==> config.mk <==
export PLATFORM = ihp-sg13g2
export DESIGN_NAME = crc_frame_ctrl
export DESIGN_NICKNAME = d
export VERILOG_FILES = /design/src/rtl/crc_frame_ctrl.sv
export SDC_FILE = /design/constraint.sdc
export NUM_CORES = 1
export LEC_CHECK = 0
export BUFFER_PORTS_ARGS = -buffer_cell sg13g2_buf_2
export CORE_MARGIN = 18
export CORE_UTILIZATION = 45
export CTS_BUF_LIST = sg13g2_buf_2 sg13g2_buf_4 sg13g2_buf_8
export CTS_CLUSTER_DIAMETER = 80
export DETAILED_ROUTE_END_ITERATION = 12
export HOLD_SLACK_MARGIN = 0.03
export SETUP_SLACK_MARGIN = 0.5
export SLEW_MARGIN = 25
export SYNTH_ARGS = -nofsm -noshare
export SYNTH_HDL_FRONTEND = slang
export SYNTH_SLANG_ARGS = --single-unit
==> constraint.sdc <==
create_clock -name CLK -period 2.55 [get_ports CLK]
set_clock_uncertainty 0.1 [all_clocks]
set_input_delay 0.1275 -clock CLK [delete_from_list [all_inputs] [get_ports CLK]]
set_output_delay 0.1275 -clock CLK [all_outputs]
set_load 0.02 [all_outputs]
==> src/rtl/crc_frame_ctrl.sv <==
// rtl/crc_frame_ctrl.sv - frame sequencer for a free-running 8-bit CRC engine
// Buffers one frame, clears the engine, streams the frame gap-free and returns the captured CRC.
module crc_frame_ctrl #(
  parameter int MAX_LEN = 16,
  parameter int LEN_W   = $clog2(MAX_LEN + 1)
) (
  input  logic             CLK,
  input  logic             RST,
  input  logic             mode,
  input  logic             s_valid,
  output logic             s_ready,
  input  logic [7:0]       s_data,
  input  logic             s_last,
  output logic             eng_rst,
  output logic [7:0]       eng_din,
  input  logic [7:0]       eng_crc,
  output logic             m_valid,
  input  logic             m_ready,
  output logic [7:0]       m_crc,
  output logic             m_ok,
  output logic [LEN_W-1:0] m_len,
  output logic             m_err
);

  localparam int IDX_W = (MAX_LEN > 1) ? $clog2(MAX_LEN) : 1;

  typedef enum logic [2:0] {
    S_LOAD, S_CLEAR, S_FEED, S_AUG, S_CAPTURE, S_DONE_ERR, S_DONE
  } state_t;

  state_t           state, state_nxt;
  logic [LEN_W-1:0] wr_cnt, rd_cnt;
  logic             ovf, mode_q;
  logic [7:0]       frame_buf [2**IDX_W];
  logic             hs, full, feed_last;

  // Handshake derived from state, not s_ready, to keep the comb logic acyclic.
  assign hs        = s_valid && (state == S_LOAD);
  assign full      = (wr_cnt == LEN_W'(MAX_LEN));
  assign feed_last = (rd_cnt == wr_cnt - LEN_W'(1));

  always_ff @(posedge CLK or posedge RST) begin
    if (RST) state <= S_LOAD;
    else     state <= state_nxt;
  end

  always_comb begin
    state_nxt = state;
    s_ready   = 1'b0;
    eng_din   = 8'h00;
    eng_rst   = RST;
    case (state)
      S_LOAD: begin
        s_ready = 1'b1;
        if (hs && s_last) state_nxt = (ovf || full) ? S_DONE_ERR : S_CLEAR;
      end
      S_CLEAR: begin
        eng_rst   = 1'b1;
        state_nxt = S_FEED;
      end
      S_FEED: begin
        eng_din = frame_buf[rd_cnt[IDX_W-1:0]];
        if (feed_last) state_nxt = mode_q ? S_CAPTURE : S_AUG;
      end
      S_AUG:      state_nxt = S_CAPTURE;
      S_CAPTURE:  state_nxt = S_DONE;
      S_DONE_ERR: state_nxt = S_DONE;
      S_DONE: begin
        if (m_valid && m_ready) state_nxt = S_LOAD;
      end
      default:    state_nxt = S_LOAD;
    endcase
  end

  always_ff @(posedge CLK) begin
    if (hs && !full) frame_buf[wr_cnt[IDX_W-1:0]] <= s_data;
  end

  always_ff @(posedge CLK or posedge RST) begin
    if (RST) begin
      wr_cnt  <= '0;
      rd_cnt  <= '0;
      ovf     <= 1'b0;
      mode_q  <= 1'b0;
      m_valid <= 1'b0;
      m_crc   <= 8'h00;
      m_ok    <= 1'b0;
      m_len   <= '0;
      m_err   <= 1'b0;
    end else begin
      case (state)
        S_LOAD: begin
          if (hs) begin
            if (wr_cnt == '0 && !ovf) mode_q <= mode;
            // Bytes past the buffer depth are dropped; the frame is reported as an error.
            if (full) ovf    <= 1'b1;
            else      wr_cnt <= wr_cnt + LEN_W'(1);
          end
        end
        S_CLEAR: rd_cnt <= '0;
        S_FEED:  rd_cnt <= rd_cnt + LEN_W'(1);
        S_CAPTURE: begin
          m_crc   <= eng_crc;
          m_ok    <= mode_q ? (eng_crc == 8'h00) : 1'b1;
          m_len   <= wr_cnt;
          m_err   <= 1'b0;
          m_valid <= 1'b1;
        end
        S_DONE_ERR: begin
          m_crc   <= 8'h00;
          m_ok    <= 1'b0;
          m_err   <= 1'b1;
          m_len   <= LEN_W'(MAX_LEN);
          m_valid <= 1'b1;
        end
        S_DONE: begin
          if (m_valid && m_ready) begin
            m_valid <= 1'b0;
            wr_cnt  <= '0;
            ovf     <= 1'b0;
          end
        end
        default: ;
      endcase
    end
  end

endmodule

# == Word level (Yosys, flattened, before mapping) ==
# Memories as Yosys holds them, arrays and structs flattened.
# Index checks and enable logic that the tools add are counted.
# totals
ff_bits,31
ram_bits,128
in_bits,22
output_inout_bits,26
elab_cells,75
mem_count,1
# classes
n_addsub,3
eq_ne,14
n_mux,26
n_reduce_logical,21
# mem_list
memory,depth,width,rd,rd_ports_with_merged_regs,write_ports,line_no,source
frame_buf,16,8,1,0,1,34,logic [7:0] frame_buf [2**IDX_W];
# op_table
operator,count
$pmux W5 S2,3
$pmux W3 S6,1
$pmux W8 S2,1
$mux W3,5
$mux W5,3
$add A5 B1 Y5 const B,2
$ne A2 B2 Y1 const B,5
$eq A3 B3 Y1 const B,3
$logic_not A8 Y1,1
$mux W1,8
$mux W8,1
$pmux W1 S2,4
$reduce_and A4 Y1,2
$reduce_bool A2 Y1,4
$eq A3 B2 Y1 const B,2
$reduce_and A3 Y1,2
$eq A5 B5 Y1,1
$eq A5 B5 Y1 const B,1
$logic_and A1 B1 Y1,5
$logic_not A5 Y1,1
$sub A5 B1 Y5 const B,1
$eq A3 B1 Y1 const B,1
$logic_not A3 Y1,1
$logic_not A1 Y1,2
other kinds (4),4

# == Longest topological paths before layout ==
# Gate-level depths: netlist of the first run.
# logic_depth
word_depth,5
mapped_depth,8

# == Worst setup path before layout of the first run ==
# Ideal clock, no wire load.
# synth_path
path_type,register to output
start,register rd_cnt[0]
end,output eng_din[0]
arrival_ns,1.171
required_time_ns,2.322
slack_ns,1.152
path_stages_with_launch,7
path_cell_list,dfrbpq_1 buf_2 buf_2 buf_2 mux4_1 mux2_1 a21o_1
# synth_via
elab_chain_len,2
# synth_lines
element,line_no,source
from (decl),32,"logic [LEN_W-1:0] wr_cnt, rd_cnt;"
from (signal assigned),101,S_FEED: rd_cnt <= rd_cnt + LEN_W'(1);
$mem_v2 Z16 W8,-,
$mux W8,52,case (state)
to (decl),15,"output logic [7:0] eng_din,"
# No other way between the ends.

# == Worst setup path in the final report of the first run ==
# layout_path
start,register state[0]
end,memory frame_buf[5][6]
# layout_via
elab_chain_len,5
# layout_lines
element,line_no,source
from (decl),31,"state_t state, state_nxt;"
from (signal assigned),44,else state <= state_nxt;
$logic_not A3 Y1,38,assign hs = s_valid && (state == S_LOAD);
$logic_and A1 B1 Y1,38,
$logic_and A1 B1 Y1,76,if (hs && !full) frame_buf[wr_cnt[IDX_W-1:0]] <= s_data;
$mux W1,76,
$mux W1 (implied by the code),76,
to (decl),34,
# No other way between the ends.

==> metrics.md, run 1 <==
| Metric | Value |
|---|---|
| Power per Cell Area | ~520 mW/mm^2 |
| Core area | 0.0308 mm^2 |
| Routed vias | 5327 |
| First-pass GRT wire length | 39100 um |
| Remaining DRCs | 0 |
| Number of H-tree levels | 5 |
| Largest net degree at the start of global routing | 17 |
| FP Rows | 46 |
| Die area | between 0.04 and 0.05 mm^2 |
| Mapped cell area | 0.0142 mm^2 |
| Post-synthesis cell type count | 32 |
| Final min period | 1.88 ns |
| Crit path buf inv count | 1 |
| Status | finished with violations |
| Synth Warn # | 1 |
| Post-DP Area | around 0.015 mm^2 |
| Share of layout cells above drive strength 1 | a little under an eighth |
| WS Path Type | register to register |
| Fmax | 532 MHz |
| Critical-path top delay cell | nand2_1 |
| Arr. time, crit path | 1.96 ns |
| Total grt overflow | 0 |
| Die Wd | 213 um |
| Fillcell total | 1599 |
| Setup TNS | 0 ns |
| Worst Hold Class | input pin to register |
| Max-cap viol count | 0 |
| Drt wl/cell | ~28 um |
| WL final | 25200 um |
| GPL Wtd Cong | between 0.4 and 0.5 |
| Hold Vio Cnt, Final | 0 |
| GRT Total Usage | approximately 7.5% |
| Num CTS Buffers | 49 |
| Synth top area share | 55.0% |
| Initial core utilization | 46.0% |
| Seq. cell area | 0.00779 mm^2 |
| Seq cells post-synth | between 150 and 200 |
| CP Max Fanout | 8 |
| Antenna cells | 0 |
| Multi-input gate area | 0.00576 mm^2 |
| Layout area overhead | 19.8% |
| Final hold slack | ~0.065 ns |
| Die Y | around 210 um |
| Period Utilization, post-route | 73.8% |
| Max Slew Vio Count | 0 |
| CTS Buffer Depth | 3 |
| Final HPWL DP | around 18000 um |
| CP delay by family, top | simple AND/OR/NAND/NOR gates |
| Tap cell count | 0 |
| Crit-path cells | buf_1 > nand2b_1 > nor2b_1 > nor4_2 > nand2_1 > mux2_1 |
| Synth Instances | 644 |
| Worst Setup End Kind | register |
| Max-fanout violation count | 1 |
| Syn avg cell area | 22.0 um^2 |
| Synth area leaders | dfrbpq_1 55%, mux2_1 20%, mux4_1 4.8% |
| Slew HR | 76.4% |
| Routed vias/inst | 5.99 |
| Ports | 48 |
| Worst slew pin tran | 0.591 ns |
| Clock slew seen by the registers of the worst setup and hold paths | 0.02 ns |
| # clock sinks | about 160 |
| Nets@finish | 913 |
| Initial antenna violation count | 0 |
| RSZ-0062 raised after global routing | false |
| TritonCTS clock tree | built |
| DR iter-0 viols | between 200 and 250 |
| Pre-antenna DRT Iters | 5 |
| Root buffer cell | buf_8 |
| Seq/Total Area, Yosys | around 55% |
| Area leader, netlist | dfrbpq_1 |
| Maximum vdd ir drop | 0.0122 V |
| Clock latency on the worst-skew pair | 0.31 ns |
| Worst Path Required | roughly 2.6 ns |
| P_leak | 976 nW |
| Finished Cell Area | 0.0170 mm^2 |
| # port buffers | 47 |
| Post-route ant nets | 0 |
| Violated checks | max-fanout violations |
| Vias in the first global route | roughly 5800 |
| Setup-failing EPs final | 0 |
| CP Launch Type | register |
| CP peak stage delay | 0.44 ns |
-- state kept, by name (all words and copies together), names as in the netlist --
name       count
frame_buf    128
m_len          5
m_err          1
mode_q         1
m_ok           1
m_crc          8
wr_cnt         5
ovf            1
rd_cnt         5
m_valid        1
state          3
-- layer usage --
layer | vias up | GRT usage (%) | routed length, um
Metal3 | 67 | 12.9 | 11900
Metal5 | - | 0 | 8
Metal4 | 2 | 0 | 371
Metal1 | 2797 | - | -
Metal2 | 2461 | 17.4 | 12900
-- worst register-to-register path: stages (launching register included) --
cell and delay [ns]:
dfrbpq_1 0.24, buf_1 0.19, nand2b_1 0.16, nor2b_1 0.14, nor4_2 0.27, nand2_1 0.44
mux2_1 0.22
-- through the flow --
stage | utilization (%) | cells | power [mW] | setup slack (ns)
after floorplan | - | 771 | 6.05 | 1.15
after detailed placement | 50.2 | 819 | 6.62 | 0.692
after CTS | 55.1 | 890 | 8.81 | 0.522
final | 55.1 | 890 | 8.79 | 0.669
after global routing | 55.1 | 890 | 9.15 | 0.505
after global placement | 50.2 | 819 | 6.58 | 0.704
-- cells by family after synthesis --
kind of cell           after synthesis  share of synthesized area [%]
AND/OR/NAND/NOR                    126                           7.72
multiplexers                       174                           24.8
flip-flops                         159                           55.0
other                                1                         0.0512
XOR/XNOR                             7                          0.717
buffers and inverters               79                           4.38
AO/OA/AOI/OAI                       98                           7.31
-- path summary, 6_finish.rpt --
path | startpoint | endpoint | slack [ns] | cells past startpoint
max | state[0] | frame_buf[5][6] | 0.67 | 6
min | s_valid | mode_q | 0.07 | 4
max reg2reg | state[0] | frame_buf[5][6] | 0.67 | 6
min reg2reg | m_crc[6] | m_crc[6] | 0.19 | 2
max in group asynchronous | RST | m_crc[5] | 1.19 | 6
min in group asynchronous | RST | state[1] | 0.37 | 3
-- synth_stat cells --
library cell  number
nand4_1            3
mux4_1            18
o21ai_1           35
nand3_1            4
buf_1             50
tiehi              1
and3_1             1
nor3_1            13
xnor2_1            7
nand2b_1          10
or3_1              2
nor2_1            21
nor4_1             7
inv_1             13
dfrbpq_1         159
or2_1              4
nand3b_1           1
mux2_1           156
a22oi_1            5
buf_2             10
or4_1              1
and3_2             1
a21oi_1           27
a221oi_1          14
nand2_1           37
buf_8              1
and2_1             2
nor4_2             1
buf_4              5
nor2_2             1
nor2b_1           17
a21o_1            17
-- cell usage in the layout (no fill, tap or decap), drive strengths merged --
cell,n
buf,163
dfrbpq,159
mux2,156
tiehi,128
nand2,37
o21ai,35
a21oi,27
nor2,22
dlygate4sd3,21
mux4,18
nor2b,17
a21o,17
inv,14
a221oi,14
nor3,13
nand2b,10
nor4,8
xnor2,7
a22oi,5
nand3,4
or2,4
nand4,3
or3,2
and2,2
and3,2
or4,1
nand3b,1
-- layout make-up --
class                           count  share of cell area (%)
Sequential cell                   159                    45.9
Multi-Input combinational cell    405                    33.9
Timing Repair Buffer              135                    7.44
Clock buffer                       49                    6.81
Tie cell                          128                    5.47
Inverter                           13                   0.417
Clock inverter                      1                  0.0321
-- report_power, final --
part / switching, mW / total (mW) / internal, mW
Combinational: 1.07 / 2.17 / 1.10
Sequential: 0.257 / 4.47 / 4.22
Clock: 0.741 / 2.15 / 1.40
-- timing repair --
item	CTS	global route
endpoints found under the hold margin	41	0
hold buffers	21	0
setup buffers	0	0
cloned	0	0
gates resized for setup	1	6
setup endpoints to repair	2	15
(Power assumes the default switching activity.)
==> inputs of run 2 (changes only) <==
Settings changed: PLACE_DENSITY set to 0.66.
Clock period 2.55 ns to 1.7 ns, I/O delays scaled along.
==> metrics.md, run 2 (synthesized netlist as in run 1, its figures left out) <==
| Metric | Value |
|---|---|
| Status | finished with violations |
| Violated checks | max-fanout violations |
| Ports | 48 |
| WHS Endpoint | state[1] |
| Total grt overflow | 0 |
| WL final | roughly 27000 um |
| Largest register FFs | 128 |
| Antenna cells | 0 |
| Max-cap viol count | 0 |
| Routed vias/inst | 6.00 |
| GPL Wtd Cong | 0.464 |
| Final min period | 1.65 ns |
| Tap cell count | 0 |
| Period Utilization, post-route | between 90% and 100% |
| # clock sinks | 159 |
| Die Wd | 213 um |
| Max Slew Vio Count | 0 |
| Initial antenna violation count | 0 |
| Worst slew pin tran | 0.215 ns |
| Share of layout cells above drive strength 1 | 21.9% |
| Drt wl/cell | 28.7 um |
| Power Total | 14.2 mW |
| CP Max Fanout | 5 |
| Worst hold start | m_ready |
| Largest net degree at the start of global routing | 17 |
| TritonCTS clock tree | built |
| Pre-antenna DRT Iters | 4 |
| First-pass GRT wire length | between 40000 and 50000 um |
| Hold Vio Cnt, Final | 0 |
| R2R Setup Slk | 0.26 ns |
| Post-route insts no fill | 955 |
| Initial core utilization | 46.0% |
| Arr. time, crit path | 1.47 ns |
| CTS Buffer Depth | 3 |
| Num CTS Buffers | 49 |
| Reg2reg path depth | 9 |
| RSZ-0062 raised after global routing | true |
| Vias in the first global route | 6083 |
| Root buffer cell | buf_8 |
| Worst Path Required | 1.51 ns |
| Number of H-tree levels | 5 |
| Layout area overhead | 30.2% |
| Power per Cell Area | 770 mW/mm^2 |
| DR iter-0 viols | around 330 |
| Remaining DRCs | 0 |
| Most frequent cells in the layout | 154 x mux2_1, 150 x dfrbpq_1, 128 x tiehi, 78 x buf_8, 69 x buf_1 |
| Slew HR | 91.4% |
| Crit path launch | rd_cnt[0] |
| P_leak | 918 nW |
| Final HPWL DP | between 15000 and 20000 um |
| Clock latency on the worst-skew pair | 0.31 ns |
| Worst Hold Depth | 4 |
| Commonest non-fill, non-tap cell in the layout | mux2_1 |
| Fmax | 605 MHz |
| Routed vias | roughly 5700 |
| Fillcell total | 1486 |
| Max-fanout violation count | 1 |
| Setup-failing EPs final | 0 |
| CP Launch Type | register |
| GRT Total Usage | 8.00% |
| Post-route ant nets | 0 |
| Nets@finish | 977 |
| WS Path Type | register to output pin |
| Worst Hold Class | input pin to register |
| Multi-input gate area | around 0.006 mm^2 |
| Reg2reg start | state[2] |
| Maximum vdd ir drop | 0.00976 V |
| Reg2Reg Capture Point | frame_buf[9][6] |
| Core area | 0.0308 mm^2 |
| Die area | roughly 0.046 mm^2 |
| Inst Count DP | 838 |
| Worst Setup End Kind | output pin |
| FP Rows | 46 |
| # port buffers | 47 |
| Die Y | 213 um |
| Clock slew seen by the registers of the worst setup and hold paths | roughly 0.03 ns |
| Seq. cell area | 0.00781 mm^2 |
run 2: cell types whose count changed in the layout (fill, tap and decap cells not counted), sizes merged:
cell,before,now
buf,163,228
run 2: critical path, stage by stage, from the launching register on:
cell,delay [ns]
dfrbpq_2,0.25
buf_8,0.11
buf_2,0.07
mux2_1,0.17
a221oi_1,0.18
a22oi_1,0.11
nand3_1,0.05
o21ai_1,0.08
buf_2,0.13
run 2: timing repair:
| action | CTS | global route |
|---|---|---|
| gates resized for setup | 93 | 51 |
| hold buffers | 21 | 0 |
| pin swaps | 10 | 24 |
| setup buffers | 27 | 18 |
| setup endpoints to repair | 162 | 157 |
| endpoints found under the hold margin | 46 | 0 |
run 2: where the power goes:
group | internal [mW] | switching [mW]
registers | 6.34 | 0.393
clock network | 2.12 | 1.12
logic | 2.35 | 1.88
total | 10.8 | 3.39
run 2: worst max path at each step:
stage | to | slack (ns) | depth (start not counted)
5_1_grt | eng_din[7] | -0.08 | 8
4_1_cts | eng_din[7] | 0.06 | 7
6_report | eng_din[7] | 0.05 | 8
2_1_floorplan | frame_buf[1][0] | 0.44 | 7
3_3_place_gp | frame_buf[1][5] | 0.18 | 6
3_5_place_dp | frame_buf[1][0] | 0.15 | 6
run 2: layout make-up:
cell class / instances / share of cell area (%)
clock buffers: 50 / 6.31
tie cells: 128 / 5.04
multi-input cells: 405 / 32.1
repair buffers: 199 / 13.8
inverters: 13 / 0.393
clock inverters: 1 / 0.0295
flip-flops and latches: 159 / 42.3
run 2: per-layer routing:
metal,share of wire (%),GRT usage (%),routed length [um]
Metal2,52,19.4,14400
Metal3,45,13.1,12300
Metal4,2.8,0.185,772
Metal5,0,0,0
run 2: stage by stage:
stage	setup WS [ns]	setup TNS (ns)	util (%)	hold WS, ns	instance area (um^2)
floorplan	0.444	0	-	0.0939	15200
global placement	0.177	0	50.9	0.175	15700
detailed placement	0.148	0	50.9	0.175	15700
CTS	0.0559	0	58.2	0.0585	17900
global route	-0.0822	-0.232	59.9	0.0622	18400
finish	0.0485	0	59.9	0.0854	18400
